`src/rtl/keypad_kbd_bridge.sv`:
```
// Bridges keypad scanner key events into a Hack-style KBD register value.
// Events are queued as raw indices, mapped to ASCII on display, held, then released.
module keypad_kbd_bridge #(
  parameter int FIFO_DEPTH  = 4,
  parameter int HOLD_CYCLES = 1000000,
  parameter int GAP_CYCLES  = 1000
) (
  input  logic                          clk,
  input  logic                          rst,
  input  logic [3:0]                    key_index,
  input  logic                          key_valid,
  input  logic                          kbd_clear,
  output logic [15:0]                   kbd_out,
  output logic [$clog2(FIFO_DEPTH):0]   fifo_count,
  output logic                          overflow,
  output logic                          busy
);

  localparam int PTR_W  = $clog2(FIFO_DEPTH);
  localparam int CNT_W  = PTR_W + 1;
  localparam int MAX_C  = (HOLD_CYCLES > GAP_CYCLES) ? HOLD_CYCLES : GAP_CYCLES;
  localparam int TMR_W  = (MAX_C > 1) ? $clog2(MAX_C) : 1;
  localparam logic [TMR_W-1:0] HOLD_LAST = TMR_W'(HOLD_CYCLES - 1);
  localparam logic [TMR_W-1:0] GAP_LAST  = TMR_W'(GAP_CYCLES - 1);
  localparam logic [CNT_W-1:0] DEPTH_C   = CNT_W'(FIFO_DEPTH);

  // Handshake: key_valid is a single-cycle strobe with no ready; an event
  // is taken on the edge it is high, or dropped (sticky overflow) if full.
  typedef enum logic [1:0] {
    ST_IDLE = 2'd0,
    ST_HOLD = 2'd1,
    ST_GAP  = 2'd2
  } state_t;

  state_t             state_q, state_d;
  logic [TMR_W-1:0]   timer_q, timer_d;
  logic [15:0]        kbd_q, kbd_d;
  logic [3:0]         mem_q [FIFO_DEPTH];
  logic [3:0]         mem_d [FIFO_DEPTH];
  logic [PTR_W-1:0]   wr_ptr_q, wr_ptr_d;
  logic [PTR_W-1:0]   rd_ptr_q, rd_ptr_d;
  logic [CNT_W-1:0]   count_q, count_d;
  logic               overflow_q, overflow_d;
  logic               pop;
  logic               push;

  function automatic logic [7:0] key_ascii(input logic [3:0] idx);
    logic [7:0] code;
    case (idx)
      4'd0:    code = 8'h31;
      4'd1:    code = 8'h32;
      4'd2:    code = 8'h33;
      4'd3:    code = 8'h41;
      4'd4:    code = 8'h34;
      4'd5:    code = 8'h35;
      4'd6:    code = 8'h36;
      4'd7:    code = 8'h42;
      4'd8:    code = 8'h37;
      4'd9:    code = 8'h38;
      4'd10:   code = 8'h39;
      4'd11:   code = 8'h43;
      4'd12:   code = 8'h2A;
      4'd13:   code = 8'h30;
      4'd14:   code = 8'h23;
      default: code = 8'h44;
    endcase
    return code;
  endfunction

  // Display FSM: the pop decision uses the registered count, so the FIFO is never bypassed.
  always_comb begin
    state_d = state_q;
    timer_d = timer_q;
    kbd_d   = kbd_q;
    pop     = 1'b0;
    case (state_q)
      ST_IDLE: begin
        kbd_d = 16'h0000;
        if (count_q != '0) begin
          pop     = 1'b1;
          kbd_d   = {8'h00, key_ascii(mem_q[rd_ptr_q])};
          timer_d = '0;
          state_d = ST_HOLD;
        end
      end
      ST_HOLD: begin
        if ((timer_q == HOLD_LAST) || kbd_clear) begin
          kbd_d   = 16'h0000;
          timer_d = '0;
          state_d = ST_GAP;
        end else begin
          timer_d = timer_q + TMR_W'(1);
        end
      end
      ST_GAP: begin
        kbd_d = 16'h0000;
        if (timer_q == GAP_LAST) begin
          timer_d = '0;
          state_d = ST_IDLE;
        end else begin
          timer_d = timer_q + TMR_W'(1);
        end
      end
      default: begin
        kbd_d   = 16'h0000;
        timer_d = '0;
        state_d = ST_IDLE;
      end
    endcase
  end

  // A full FIFO still accepts when the head leaves on the same edge.
  always_comb begin
    push       = key_valid && ((count_q < DEPTH_C) || pop);
    overflow_d = overflow_q || (key_valid && !push);
    mem_d      = mem_q;
    wr_ptr_d   = wr_ptr_q;
    rd_ptr_d   = rd_ptr_q;
    count_d    = count_q;
    if (push) begin
      mem_d[wr_ptr_q] = key_index;
      wr_ptr_d        = wr_ptr_q + PTR_W'(1);
    end
    if (pop) begin
      rd_ptr_d = rd_ptr_q + PTR_W'(1);
    end
    if (push && !pop) begin
      count_d = count_q + CNT_W'(1);
    end else if (pop && !push) begin
      count_d = count_q - CNT_W'(1);
    end
  end

  always_ff @(posedge clk) begin
    if (rst) begin
      state_q    <= ST_IDLE;
      timer_q    <= '0;
      kbd_q      <= 16'h0000;
      wr_ptr_q   <= '0;
      rd_ptr_q   <= '0;
      count_q    <= '0;
      overflow_q <= 1'b0;
      for (int i = 0; i < FIFO_DEPTH; i++) begin
        mem_q[i] <= 4'h0;
      end
    end else begin
      state_q    <= state_d;
      timer_q    <= timer_d;
      kbd_q      <= kbd_d;
      wr_ptr_q   <= wr_ptr_d;
      rd_ptr_q   <= rd_ptr_d;
      count_q    <= count_d;
      overflow_q <= overflow_d;
      for (int i = 0; i < FIFO_DEPTH; i++) begin
        mem_q[i] <= mem_d[i];
      end
    end
  end

  assign kbd_out    = kbd_q;
  assign fifo_count = count_q;
  assign overflow   = overflow_q;
  assign busy       = (state_q != ST_IDLE);

endmodule

```
`config.mk`:
```
export PLATFORM = ihp-sg13g2
export DESIGN_NAME = keypad_kbd_bridge
export DESIGN_NICKNAME = d
export VERILOG_FILES = /design/src/rtl/keypad_kbd_bridge.sv
export SDC_FILE = /design/constraint.sdc
export NUM_CORES = 1
export LEC_CHECK = 0
export BUFFER_PORTS_ARGS = -buffer_cell sg13g2_buf_2
export CORE_MARGIN = 18
export CORE_UTILIZATION = 46
export CTS_BUF_LIST = sg13g2_buf_2 sg13g2_buf_4 sg13g2_buf_8
export CTS_CLUSTER_SIZE = 7
export DETAILED_ROUTE_END_ITERATION = 12
export GPL_TIMING_DRIVEN = 0
export PLACE_DENSITY = 0.72
export SLEW_MARGIN = 10
export SYNTH_ARGS = -nofsm -noshare
export SYNTH_HDL_FRONTEND = slang
export SYNTH_SLANG_ARGS = --single-unit
export TNS_END_PERCENT = 10
```
`constraint.sdc`:
```
create_clock -name clk -period 2.8 [get_ports clk]
set_input_delay 0.28 -clock clk [delete_from_list [all_inputs] [get_ports clk]]
set_output_delay 0.28 -clock clk [all_outputs]
set_load 0.03 [all_outputs]
```
# Word-level counts from Yosys, hierarchy flattened
# Memories as Yosys holds them, arrays and structs flattened.
# Cells that the tools add are included.
# Widths: inputs -> output; s select.
# word_totals
input_bits,8
elab_cells,66
memories,1
register_bits,62
out_inout_bits,21
romBits,112
# op_classes
add_sub_neg,5
bitwise,2
mux,21
magnitude_cmp,4
eq_ne,7
n_reduce_logical,15
# mem_list
memory,depth,word_bits,read_ports,rd_clocked_by_memory_dff,wr,line,source
(name not given),16,7,1,0,0,49,case (idx)
# op_table
op,count
$mux 20,3
$pmux 20 s3,1
$pmux 16 s2,1
$add 20x1->20 const B,1
$eq 20x10->1 const B,1
$eq 20x20->1 const B,1
$bwmux 16,1
$mux 16,1
$mux 4,3
$bmux 4 s2,1
$demux 4 s2,1
$mux 8,1
$ge 3x3->1 const B,2
$mux 2,3
$mux 3,2
$ne 2x2->1 const B,3
$not 2->3,2
$pmux 2 s3,1
$logic_and 1x1->1,5
$add 2x1->2 const B,2
$reduce_bool 2->1,2
$add 3x1->3 const B,1
$logic_or 1x1->1,3
$lt 3x1->1 const B,1
9 further kinds,11

# Depth between registers and ports, before layout
# Gate-level depths: netlist of run 1.
# logic_depth
ltp_word,9
depth_mapped,8
depth_no_buf,7

# Least setup slack after synthesis of run 1
# Ideal clock, no wire load.
# synth_path
path_type,register to register
from,reg timer_q[0]
to,reg timer_q[17]
t_required_ps,2681
setup_ps,119
arrival_ps,1203
path_stages_with_launch,8
n_path_buf,1
period_less_slack_ps,1322
path_slack_ps,1478
path_cell_list,dfrbpq_1 and3_1 buf_8 nand4_1 nor4_2 nand4_1 a21o_1 a21o_1
# synth_via
elab_chain_cells,4
word_cells_on_any_way,7
classes_between,add/sub (1); eq/ne (2); mux (3); reduce/logical (1)
# synth_lines
element,line,source
from (decl),36,"logic [TMR_W-1:0] timer_q, timer_d;"
from (signal assigned),148,timer_q <= timer_d;
branches (longest 3 deep; another with $add 20x1->20),n/a,
$pmux 20 s3 *,76,case (state_q)
# Mark *: on every way between the ends.
# A chain may end at the register's enable or synchronous reset.

# Worst setup path after layout of run 1
# layout_path
from,reg timer_q[11]
to,reg timer_q[16]
# Same word-level chain as after synthesis.

==> metrics.txt, run 1 <==
# TYPE chip_impl_metric gauge
chip_impl_info{name="critical_path_endpoint_category",value="flip-flop"} 1
chip_impl_metric{name="post_synth_inst_count",unit=""} 309
chip_impl_metric{name="nWellTaps",unit=""} 0
chip_impl_metric{name="power_density",unit="mW/mm²"} 315
chip_impl_info{name="worstSetupStartpointType",value="flip-flop"} 1
chip_impl_info{name="rsz_0062_raised_after_global_routing",value="no"} 1
chip_impl_metric{name="final.min_clock_period",unit="ps"} 1660
chip_impl_info{name="min-delay-path-class",value="in -> reg"} 1
chip_impl_info{name="critical_path_class",value="reg -> reg"} 1
chip_impl_metric{name="worst_skew_pair.late_latency",unit="ps"} 240
chip_impl_metric{name="detailedPlace.worstSlack",unit="ps"} 1170
chip_impl_metric{name="finalNetCount",unit=""} 415
chip_impl_metric{name="ios",unit=""} 29
chip_impl_metric{name="setup_viol",unit=""} 0
chip_impl_info{name="hold_end",value="mem_q[4]"} 1
chip_impl_metric{name="cts_num_sinks",unit=""} 53
chip_impl_metric{name="die_h",unit="µm"} 143
chip_impl_info{name="cts_root_buf",value="buf_4"} 1
chip_impl_metric{name="post_synth_and_or_nand_nor_area_fraction",unit=""} 0.226
chip_impl_metric{name="timing.final.hold_violations",unit=""} 0
chip_impl_metric{name="max_freq",unit="MHz"} 603
chip_impl_metric{name="floorplan.rows",unit=""} 27
chip_impl_metric{name="yosys-mux-area-fraction",unit=""} 0.0814
chip_impl_info{name="hold_start",value="key_index[0]"} 1
chip_impl_metric{name="vdd_drop_max",unit="V"} 0.00285
chip_impl_info{name="timing.rr.end",value="timer_q[16]"} 1
chip_impl_metric{name="synth-seq-cells",unit=""} 53
chip_impl_metric{name="fin_ws",unit="ps"} 1140
chip_impl_metric{name="synth_cell_type_count",unit=""} 31
chip_impl_metric{name="worst_slew_margin_rel",unit=""} 0.874
chip_impl_metric{name="post-cts-setup-buffers",unit=""} 0
chip_impl_metric{name="grt_residual_overflow",unit=""} 0
chip_impl_metric{name="fillers",unit=""} 605
chip_impl_metric{name="mappedNetlistArea",unit="mm²"} 0.00522
chip_impl_metric{name="number_of_instances_resized_during_post_cts_repair",unit=""} 0
chip_impl_metric{name="grt_pass1_wl",unit="mm"} 13.8
chip_impl_metric{name="die_area",unit="mm²"} 0.0203
chip_impl_metric{name="drv_fanout",unit=""} 0
chip_impl_info{name="clock_tree_from_tritoncts",value="built"} 1
chip_impl_metric{name="share_of_the_cycle_needed_by_the_critical_path_after_routing",unit=""} 0.592
chip_impl_metric{name="clock_h_tree_levels",unit=""} 3
chip_impl_metric{name="hold_path_stages",unit=""} 3
chip_impl_metric{name="placement.io_buffers",unit=""} 18
chip_impl_info{name="status",value="finished, final reports clean"} 1
chip_impl_metric{name="route.vias.total",unit=""} 2260
chip_impl_metric{name="largest_fanout_on_the_critical_path",unit=""} 8
chip_impl_metric{name="drive_above_1_share",unit=""} 0.0784
chip_impl_metric{name="ff2ff_path_depth",unit=""} 9
chip_impl_metric{name="sequential_fraction_of_the_synthesis_area",unit=""} 0.498
chip_impl_metric{name="synth-compound-area-share",unit=""} 0.106
chip_impl_metric{name="drtAntennaViolNets",unit=""} 0
chip_impl_metric{name="clock_path_buffers",unit=""} 2
chip_impl_metric{name="detailedPlacementHpwl",unit="mm"} 6.58
chip_impl_info{name="cp_cell_sequence",value="nor4_1 > and4_1 > a21oi_2 > buf_1 > o21ai_1 > buf_2 > buf_1 > o21ai_1 > a21o_1"} 1
chip_impl_metric{name="insertedDiodeCount",unit=""} 0
chip_impl_metric{name="arrival",unit="ps"} 1790
chip_impl_metric{name="pin_count_of_the_biggest_net_entering_global_routing",unit=""} 9
chip_impl_metric{name="required",unit="ps"} 2930
chip_impl_metric{name="core_area",unit="mm²"} 0.0108
chip_impl_info{name="ys_flop_type",value="dfrbpq_1"} 1
chip_impl_info{name="crit_slowest_cell",value="and4_1"} 1
chip_impl_metric{name="drv.max_cap_violation_count",unit=""} 0
chip_impl_metric{name="start_util",unit=""} 0.482
chip_impl_metric{name="first_global_vias",unit=""} 2316
chip_impl_metric{name="wl_per_cell",unit="µm"} 20.9
chip_impl_info{name="largest_family_of_logic_cells_by_synthesized_area",value="simple AND/OR/NAND/NOR gates"} 1
chip_impl_metric{name="grt_antenna_before_repair",unit=""} 0
chip_impl_metric{name="static-leakage-power",unit="nW"} 321
chip_impl_metric{name="setup_tns",unit="ps"} 0
chip_impl_metric{name="report.final.slew_viol_count",unit=""} 0
chip_impl_metric{name="critPathMaxStageDelay",unit="ps"} 230
chip_impl_metric{name="max_clock_skew",unit="ps"} 6.75
chip_impl_metric{name="place_congestion",unit=""} 0.456
chip_impl_metric{name="floorplan.die.width",unit="µm"} 143
chip_impl_metric{name="cts_buffers",unit=""} 9
chip_impl_metric{name="path_clk_slew",unit="ps"} 50
chip_impl_metric{name="drc",unit=""} 0
chip_impl_metric{name="cts_hold_repair.buffers",unit=""} 0
chip_impl_metric{name="areaGrowthSynthToFinish",unit="%"} 15.5
chip_impl_metric{name="grt_util_all_layers",unit=""} 0.0610
chip_impl_metric{name="yosys_warnings",unit=""} 1
chip_impl_metric{name="regToRegSetupSlack",unit="ps"} 1140
chip_impl_metric{name="routed_wirelength",unit="mm"} 8.53
chip_impl_metric{name="synthXorXnorAreaFrac",unit=""} 0.0445
chip_impl_info{name="worst_path_dominant_cell_family",value="compound AO/OA/AOI/OAI gates"} 1
chip_impl_metric{name="postSynthAreaPerCell",unit="µm²"} 16.9
chip_impl_metric{name="worst-slew-pin-transition",unit="ps"} 317
chip_impl_metric{name="dr.pass1.iters",unit=""} 4
chip_impl_metric{name="path_buf_inv",unit=""} 3
chip_impl_metric{name="drt_iter0_markers",unit=""} 217
chip_impl_info{name="worstReg2RegStart",value="timer_q[11]"} 1
chip_impl_metric{name="route.detailed.vias_per_inst",unit=""} 5.54
==> logic make-up after synthesis <==
| family | after synthesis |
|---|---|
| AO/OA/AOI/OAI | 56 |
| buffers and inverters | 30 |
| other | 2 |
| multiplexers | 19 |
| flip-flops | 53 |
| XOR/XNOR | 16 |
| AND/OR/NAND/NOR | 133 |
==> per-layer routing <==
metal	vias up	part of all wire	global-route usage	wire [µm]
Metal5	-	0.0030	0	26
Metal4	3	0.030	0.00300	260
Metal3	47	0.44	0.0946	3780
Metal2	975	0.52	0.154	4460
Metal1	1235	-	-	-
==> synth_stat cells (2+ instances only) <==
cell | instances | area [µm²]
nor2_1 | 31 | 225
inv_1 | 12 | 65.3
nand2b_1 | 7 | 63.5
o21ai_1 | 19 | 172
and4_1 | 3 | 43.5
mux2_1 | 15 | 272
a22oi_1 | 5 | 54.2
buf_2 | 2 | 18.1
mux4_1 | 4 | 152
nand3_1 | 13 | 118
nor2b_1 | 5 | 45.4
buf_1 | 15 | 109
a21oi_1 | 22 | 200
nand4_1 | 7 | 76.2
nor3_1 | 7 | 63.5
dfrbpq_1 | 53 | 2600
nor4_1 | 3 | 32.7
nand2_1 | 26 | 189
a21o_1 | 9 | 114
and3_1 | 6 | 76.2
xnor2_1 | 6 | 87.1
xor2_1 | 10 | 145
and2_1 | 21 | 191
==> stage by stage <==
stage,cell area (µm²),hold slack [ps],std cells,util,total power (W)
after global placement,5820,269,387,0.537,0.00160
after CTS,6030,232,408,0.557,0.00191
after floorplan,5650,277,369,-,0.00150
final,6030,244,408,0.557,0.00190
after detailed placement,5880,275,396,0.543,0.00162
after global routing,6030,219,408,0.557,0.00199
==> how the worst max path moves through the flow <==
stage                     start     endpoint  slack (ps)  depth (start not counted)
detailed placement   timer_q[0]  timer_q[16]        1170                         10
CTS                 timer_q[11]  timer_q[16]        1150                          9
global route        timer_q[11]  timer_q[16]         980                          9
finish              timer_q[11]  timer_q[16]        1140                          9
global placement     timer_q[9]  timer_q[17]        1310                          6
floorplan            timer_q[0]  timer_q[17]        1480                          7
==> final cells by class <==
class	instances	area [µm²]	area share
Clock buffer	9	131	0.0217
Buffer	18	151	0.0250
Inverter	12	65.3	0.0108
Clock inverter	3	16.3	0.00271
Timing Repair Buffer	27	229	0.0379
Tie cell	62	450	0.0746
Multi-Input combinational cell	224	2390	0.397
Sequential cell	53	2600	0.431
==> sequential cells by signal, summed over array words and instances (netlist names) <==
name and count:
fifo_count 3, kbd_out 7, rd_ptr_q 2, state_q 2, timer_q 20, mem_q 16
wr_ptr_q 2, overflow 1
==> worst reg2reg max path, stage by stage (launching register included) <==
cell,delay (ps)
dfrbpq_1,220
nor4_1,210
and4_1,230
a21oi_2,90
buf_1,160
o21ai_1,140
buf_2,100
buf_1,160
o21ai_1,110
a21o_1,130
==> power breakdown <==
group / total (W) / switching, W / internal, W
clock: 0.000289 / 0.000167 / 0.000122
sequential: 0.00114 / 0.0000344 / 0.00111
combinational: 0.000471 / 0.000276 / 0.000194
==> cells in the final DEF, fill, tap and decap left out <==
cell type	synthesis	routed
buf_8	1	1
dfrbpq_1	53	53
nor4_1	3	3
buf_1	15	24
xor2_1	10	10
xnor2_1	6	6
mux2_1	15	15
nand4_1	7	7
buf_4	0	9
and4_1	3	3
a21o_1	9	9
nand3b_1	1	1
or2_1	1	1
tiehi	1	53
buf_2	2	20
a21oi_1	22	22
nor2_1	31	31
or3_1	1	1
nor2b_1	5	5
nor4_2	1	1
inv_1	12	15
and3_1	6	6
a21oi_2	1	1
nand2b_1	7	7
nand2_1	26	26
nand3_1	13	13
mux4_1	4	4
a22oi_1	5	5
and2_1	21	21
tielo	1	9
nor3_1	7	7
o21ai_1	19	19
Note: power is estimated with default switching activity, not from simulation.
==> run 2: changes to the inputs <==
Clock period 2.8 ns to 1.6 ns, I/O delays scaled along.
==> run 2 against run 1 <==
Effect of this change: count of clock-buffer cells in the layout unchanged; final cell count unchanged; worst hold slack worse by 110 ps; critical path depth shrank 3; die area is the same; cell area up 0.39%; utilization up 0.22 points; critical endpoint is now timer_q[17]; largest cell class unchanged; highest routed layer is now Metal4.
==> metrics.txt, run 2 (same netlist as run 1, synthesis figures left out) <==
# TYPE chip_impl_metric gauge
chip_impl_metric{name="first_global_vias",unit=""} 2311
chip_impl_metric{name="detailedPlacementHpwl",unit="mm"} 6.58
chip_impl_metric{name="ios",unit=""} 29
chip_impl_metric{name="power.clock.fraction",unit=""} 0.151
chip_impl_metric{name="hold_slack",unit="ps"} 129
chip_impl_metric{name="setup_viol",unit=""} 0
chip_impl_metric{name="critPathMaxStageDelay",unit="ps"} 250
chip_impl_info{name="rsz_0062_raised_after_global_routing",value="no"} 1
chip_impl_metric{name="pin_count_of_the_biggest_net_entering_global_routing",unit=""} 9
chip_impl_metric{name="cts_hold_repair.buffers",unit=""} 0
chip_impl_metric{name="routed_wirelength",unit="mm"} 8.54
chip_impl_metric{name="clock_h_tree_levels",unit=""} 3
chip_impl_metric{name="fillers",unit=""} 604
chip_impl_metric{name="drv.max_cap_violation_count",unit=""} 0
chip_impl_info{name="top_register",value="timer_q"} 1
chip_impl_metric{name="cts_buffers",unit=""} 9
chip_impl_info{name="worst_path_dominant_cell_family",value="simple AND/OR/NAND/NOR gates"} 1
chip_impl_info{name="layout_commonest_cell",value="tiehi"} 1
chip_impl_metric{name="largest_fanout_on_the_critical_path",unit=""} 6
chip_impl_metric{name="switching_share",unit=""} 0.250
chip_impl_metric{name="share_of_the_cycle_needed_by_the_critical_path_after_routing",unit=""} 0.922
chip_impl_metric{name="internal-power",unit="W"} 0.00250
chip_impl_metric{name="drive_above_1_share",unit=""} 0.0907
chip_impl_metric{name="required",unit="ps"} 1730
chip_impl_metric{name="worst-slew-pin-transition",unit="ps"} 327
chip_impl_metric{name="wl_metal4",unit="µm"} 360
chip_impl_metric{name="cts_num_sinks",unit=""} 53
chip_impl_metric{name="drv_fanout",unit=""} 0
chip_impl_metric{name="largest_register_ffs",unit=""} 20
chip_impl_metric{name="placement.io_buffers",unit=""} 18
chip_impl_metric{name="drc",unit=""} 0
chip_impl_metric{name="route.vias.total",unit=""} 2268
chip_impl_metric{name="setup_tns",unit="ps"} 0
chip_impl_metric{name="insertedDiodeCount",unit=""} 0
chip_impl_metric{name="grt_util_all_layers",unit=""} 0.0610
chip_impl_metric{name="switching_power",unit="W"} 0.000832
chip_impl_metric{name="worst_skew_pair.late_latency",unit="ps"} 230
chip_impl_metric{name="floorplan.rows",unit=""} 27
chip_impl_metric{name="nWellTaps",unit=""} 0
chip_impl_metric{name="die_h",unit="µm"} 143
chip_impl_metric{name="fin_area",unit="mm²"} 0.00605
chip_impl_metric{name="metal3RoutedLength",unit="mm"} 3.79
chip_impl_metric{name="share_seq_of_total_power",unit=""} 0.600
chip_impl_info{name="most-common-layout-cells",value="tiehi (53), dfrbpq_1 (51), nor2_1 (31), nand2_1 (26)"} 1
chip_impl_info{name="critical_path_endpoint_category",value="flip-flop"} 1
chip_impl_metric{name="start_util",unit=""} 0.482
chip_impl_metric{name="grt_pass1_wl",unit="mm"} 13.8
chip_impl_info{name="status",value="finished, final reports clean"} 1
chip_impl_info{name="worstSetupStartpointType",value="flip-flop"} 1
chip_impl_metric{name="floorplan.die.width",unit="µm"} 143
chip_impl_info{name="crit_slowest_cell",value="nor4_2"} 1
chip_impl_metric{name="timing.final.hold_violations",unit=""} 0
chip_impl_metric{name="dr.pass1.iters",unit=""} 4
chip_impl_info{name="clock_tree_from_tritoncts",value="built"} 1
chip_impl_metric{name="max_freq",unit="MHz"} 678
chip_impl_metric{name="die_area",unit="mm²"} 0.0203
chip_impl_metric{name="clock_path_buffers",unit=""} 2
chip_impl_metric{name="static-leakage-power",unit="nW"} 320
chip_impl_metric{name="post-cts-setup-buffers",unit=""} 0
chip_impl_info{name="min-delay-path-class",value="in -> reg"} 1
chip_impl_info{name="cts_root_buf",value="buf_4"} 1
chip_impl_metric{name="wl_metal2",unit="mm"} 4.39
chip_impl_metric{name="drtAntennaViolNets",unit=""} 0
chip_impl_metric{name="route.detailed.vias_per_inst",unit=""} 5.56
chip_impl_metric{name="total_placed_instance_area",unit="mm²"} 0.00588
chip_impl_metric{name="areaGrowthSynthToFinish",unit="%"} 16.0
chip_impl_metric{name="grt_residual_overflow",unit=""} 0
chip_impl_metric{name="wl_per_cell",unit="µm"} 20.9
chip_impl_metric{name="vdd_drop_max",unit="V"} 0.00500
chip_impl_metric{name="path_buf_inv",unit=""} 0
chip_impl_metric{name="worst_slew_margin_rel",unit=""} 0.870
chip_impl_info{name="dr.max_layer_used",value="Metal4"} 1
chip_impl_info{name="cp_cell_sequence",value="and4_1 > nand4_1 > nor4_2 > nand4_1 > a21o_1 > a21o_1"} 1
chip_impl_metric{name="finalNetCount",unit=""} 415
chip_impl_metric{name="path_clk_slew",unit="ps"} 50
chip_impl_metric{name="power.share.combinational",unit=""} 0.249
chip_impl_metric{name="power_density",unit="mW/mm²"} 550
chip_impl_metric{name="final.min_clock_period",unit="ps"} 1480
chip_impl_info{name="critical_path_class",value="reg -> reg"} 1
chip_impl_metric{name="max_clock_skew",unit="ps"} 6.41
chip_impl_metric{name="grt_antenna_before_repair",unit=""} 0
chip_impl_metric{name="core_area",unit="mm²"} 0.0108
chip_impl_metric{name="drt_iter0_markers",unit=""} 204
chip_impl_metric{name="place_congestion",unit=""} 0.456
chip_impl_metric{name="report.final.slew_viol_count",unit=""} 0
chip_impl_metric{name="power.total",unit="W"} 0.00333
chip_impl_metric{name="arrival",unit="ps"} 1600
## run 2: changes by cell type in the layout (fill, tap and decap cells not counted)
cell and delta:
dfrbpq_1 -2, nor4_1 -1, buf_1 -2, dfrbpq_2 +2, buf_2 +1, nor4_2 +1, buf_4 +1
## run 2: worst paths after layout
check             slack, ps         start           to  depth (start not counted)
setup / recovery        120    timer_q[9]  timer_q[17]                          6
hold / removal          130  key_index[0]     mem_q[4]                          3
setup reg to reg        120    timer_q[9]  timer_q[17]                          6
hold reg to reg         290      overflow     overflow                          2
## run 2: cell type report
type                    count  area [µm²]  share of cell area
clock inverters             3        16.3             0.00270
repair buffers             27         238              0.0393
flip-flops and latches     53        2600               0.430
multi-input cells         224        2400               0.397
plain buffers              18         151              0.0249
tie cells                  62         450              0.0743
clock buffers               9         131              0.0216
inverters                  12        65.3              0.0108
## run 2: worst min-delay path, cell delays in order
cell	delay (ps)
buf_2	70
nand3_1	40
a21oi_1	50
## run 2: routing by layer
| metal | global-route usage | vias to the layer above |
|---|---|---|
| Metal5 | 0 | - |
| Metal2 | 0.154 | 982 |
| Metal4 | 0.00300 | 0 |
| Metal3 | 0.0944 | 50 |
| Metal1 | - | 1236 |
## run 2: repair_timing
action,in CTS,in global routing
resized for setup,2,4
pin swaps,0,2
endpoints found under the setup margin,4,6
cloned,0,0
## run 2: power groups by stage
stage          registers, W  clock network [W]  logic, W
6_report            0.00200           0.000502  0.000829
5_1_grt             0.00201           0.000582  0.000908
4_1_cts             0.00200           0.000527  0.000825
3_5_place_dp        0.00202                  0  0.000819
3_3_place_gp        0.00202                  0  0.000771
2_1_floorplan       0.00205                  0  0.000573
## run 2: metrics by stage
step                      worst slack (ps)  utilization  cells
after floorplan                        278            -    369
after global placement                 111        0.537    387
after detailed placement             -34.3        0.543    396
after CTS                             52.8        0.557    408
after global routing                  8.61        0.559    408
final                                  125        0.559    408
==> run 3: changes to the inputs <==
Settings changed: PLACE_DENSITY 0.72 to 0.66.
==> run 3 against run 2 <==
Effect of this change: routed wire length is 0.62% lower; non-clock buffer count up 3; utilization is 0.15 points higher; sequential cell count unchanged; cell area grew 0.27%; worst setup slack got worse by 30 ps; critical endpoint is now timer_q[12]; clock power decreased by 2%; sequential power barely moved; via count increased by 1.0%; critical path depth grew 4; power fell by 0.47%; first-iteration DRC count decreased by 32%.
==> metrics.txt, run 3 (same netlist as run 1, synthesis figures left out) <==
# TYPE chip_impl_metric gauge
chip_impl_metric{name="arrival",unit="ps"} 1630
chip_impl_metric{name="path_clk_slew",unit="ps"} 50
chip_impl_info{name="worstSetupStartpointType",value="flip-flop"} 1
chip_impl_info{name="critical_path_endpoint_category",value="flip-flop"} 1
chip_impl_metric{name="timing.final.hold_violations",unit=""} 0
chip_impl_metric{name="ios",unit=""} 29
chip_impl_metric{name="clock_path_buffers",unit=""} 2
chip_impl_metric{name="drtAntennaViolNets",unit=""} 0
chip_impl_metric{name="drv.max_cap_violation_count",unit=""} 0
chip_impl_metric{name="report.final.slew_viol_count",unit=""} 0
chip_impl_metric{name="detailedPlace.worstSlack",unit="ps"} -46.7
chip_impl_metric{name="drt_iter0_markers",unit=""} 138
chip_impl_metric{name="setup_viol",unit=""} 0
chip_impl_info{name="cell_with_the_most_instances_on_the_worst_path",value="buf_2"} 1
chip_impl_metric{name="finalNetCount",unit=""} 418
chip_impl_metric{name="drv_fanout",unit=""} 0
chip_impl_metric{name="first_global_vias",unit=""} 2374
chip_impl_metric{name="cts_hold_repair.buffers",unit=""} 0
chip_impl_metric{name="max_clock_skew",unit="ps"} 3.45
chip_impl_metric{name="pin_count_of_the_biggest_net_entering_global_routing",unit=""} 9
chip_impl_info{name="layout_commonest_cell",value="tiehi"} 1
chip_impl_metric{name="required",unit="ps"} 1720
chip_impl_metric{name="number_of_non_filler_instances_in_the_completed_layout",unit=""} 411
chip_impl_metric{name="largest_fanout_on_the_critical_path",unit=""} 8
chip_impl_metric{name="routed_wirelength",unit="mm"} 8.49
chip_impl_metric{name="fillers",unit=""} 635
chip_impl_metric{name="place_congestion",unit=""} 0.472
chip_impl_metric{name="layout.core_utilization",unit=""} 0.561
chip_impl_info{name="worst_path_dominant_cell_family",value="buffers and inverters"} 1
chip_impl_metric{name="grt_util_all_layers",unit=""} 0.0611
chip_impl_metric{name="critPathMaxStageDelay",unit="ps"} 210
chip_impl_metric{name="grt_pass1_wl",unit="mm"} 14.0
chip_impl_metric{name="floorplan.rows",unit=""} 27
chip_impl_metric{name="grt_residual_overflow",unit=""} 0
chip_impl_metric{name="cts_buffers",unit=""} 9
chip_impl_metric{name="largest_register_ffs",unit=""} 20
chip_impl_info{name="status",value="finished, final reports clean"} 1
chip_impl_metric{name="cts_num_sinks",unit=""} 53
chip_impl_metric{name="static-leakage-power",unit="nW"} 314
chip_impl_metric{name="final.min_clock_period",unit="ps"} 1500
chip_impl_metric{name="worst-slew-pin-transition",unit="ps"} 284
chip_impl_metric{name="route.detailed.vias_per_inst",unit=""} 5.57
chip_impl_info{name="top_register",value="timer_q"} 1
chip_impl_metric{name="placement.io_buffers",unit=""} 18
chip_impl_metric{name="fin_ws",unit="ps"} 95.2
chip_impl_metric{name="max_freq",unit="MHz"} 665
chip_impl_info{name="cts_root_buf",value="buf_4"} 1
chip_impl_info{name="min-delay-path-class",value="in -> reg"} 1
chip_impl_metric{name="wl_per_cell",unit="µm"} 20.7
chip_impl_metric{name="dr.pass1.iters",unit=""} 4
chip_impl_metric{name="power.total",unit="W"} 0.00331
chip_impl_metric{name="worst_slew_margin_rel",unit=""} 0.887
chip_impl_metric{name="nWellTaps",unit=""} 0
chip_impl_metric{name="clock_h_tree_levels",unit=""} 3
chip_impl_metric{name="drive_above_1_share",unit=""} 0.0900
chip_impl_metric{name="floorplan.die.width",unit="µm"} 143
chip_impl_metric{name="die_h",unit="µm"} 143
chip_impl_metric{name="vdd_drop_max",unit="V"} 0.00528
chip_impl_metric{name="route.vias.total",unit=""} 2291
chip_impl_info{name="cp_cell_sequence",value="and3_1 > buf_8 > and4_1 > a21oi_2 > buf_2 > o21ai_1 > buf_2 > buf_2 > o21ai_1 > mux2_1"} 1
chip_impl_metric{name="grt_antenna_before_repair",unit=""} 0
chip_impl_metric{name="path_buf_inv",unit=""} 4
chip_impl_metric{name="core_area",unit="mm²"} 0.0108
chip_impl_metric{name="detailedPlacementHpwl",unit="mm"} 6.55
chip_impl_metric{name="insertedDiodeCount",unit=""} 0
chip_impl_metric{name="areaGrowthSynthToFinish",unit="%"} 16.3
chip_impl_metric{name="worst_skew_pair.late_latency",unit="ps"} 230
chip_impl_metric{name="die_area",unit="mm²"} 0.0203
chip_impl_metric{name="share_of_the_cycle_needed_by_the_critical_path_after_routing",unit=""} 0.940
chip_impl_metric{name="power_density",unit="mW/mm²"} 546
chip_impl_metric{name="placed_cells_incl_taps",unit=""} 396
chip_impl_info{name="clock_tree_from_tritoncts",value="built"} 1
chip_impl_metric{name="start_util",unit=""} 0.482
chip_impl_metric{name="drc",unit=""} 0
chip_impl_info{name="most-common-layout-cells",value="tiehi (53), dfrbpq_1 (52), nor2_1 (31), nand2_1 (26), buf_1 (24)"} 1
chip_impl_info{name="critical_path_class",value="reg -> reg"} 1
chip_impl_info{name="crit_slowest_cell",value="dfrbpq_1"} 1
==> run 3: report_power, final <==
part / internal [W] / switching, W / total, W
registers: 0.00194 / 0.0000627 / 0.00200
clock network: 0.000213 / 0.000280 / 0.000493
logic: 0.000343 / 0.000476 / 0.000819
==> run 3: final cells by class <==
type	instances	area, µm²	area share
clock inverter	3	16.3	0.00269
buffer	18	151	0.0248
clock buffer	9	131	0.0215
inverter	12	65.3	0.0108
multi-input combinational	224	2400	0.396
tie	62	450	0.0741
timing repair buffer	30	256	0.0422
sequential	53	2600	0.428
==> run 3: final timing paths <==
kind,start,endpoint,slack [ps],cells after the start
worst max-delay path,timer_q[1],timer_q[12],100,10
worst min register to register,overflow,overflow,290,2
worst min-delay path,key_index[0],mem_q[4],120,3
worst max register to register,timer_q[1],timer_q[12],100,10
==> run 3: metal layers <==
metal	wire length [µm]	global-route usage	vias up	share of wire
Metal5	0	0	-	0
Metal4	199	0	0	0.023
Metal3	3990	0.101	50	0.47
Metal2	4300	0.148	1001	0.51
Metal1	-	-	1240	-
==> run 3: stage by stage <==
stage	TNS [ps]	area, µm²	hold slack (ps)
floorplan	0	5650	269
global placement	0	5820	275
detailed placement	-162	5880	275
CTS	0	6030	106
global route	-26.1	6070	94.8
finish	0	6070	118
==> run 3: what timing repair did <==
item | in CTS | in global routing
setup buffers | 0 | 3
pin swaps | 0 | 2
gates resized for setup | 2 | 2
endpoints found under the setup margin | 6 | 6
==> run 3: worst reg2reg max path, delay by kind of cell, from the launching register on <==
kind	cells	stage delay (ps)
buffers and inverters	4	450
and+or+nand+nor	2	320
AOI/OAI and AO/OA	3	300
DFF	1	210
muxes	1	120
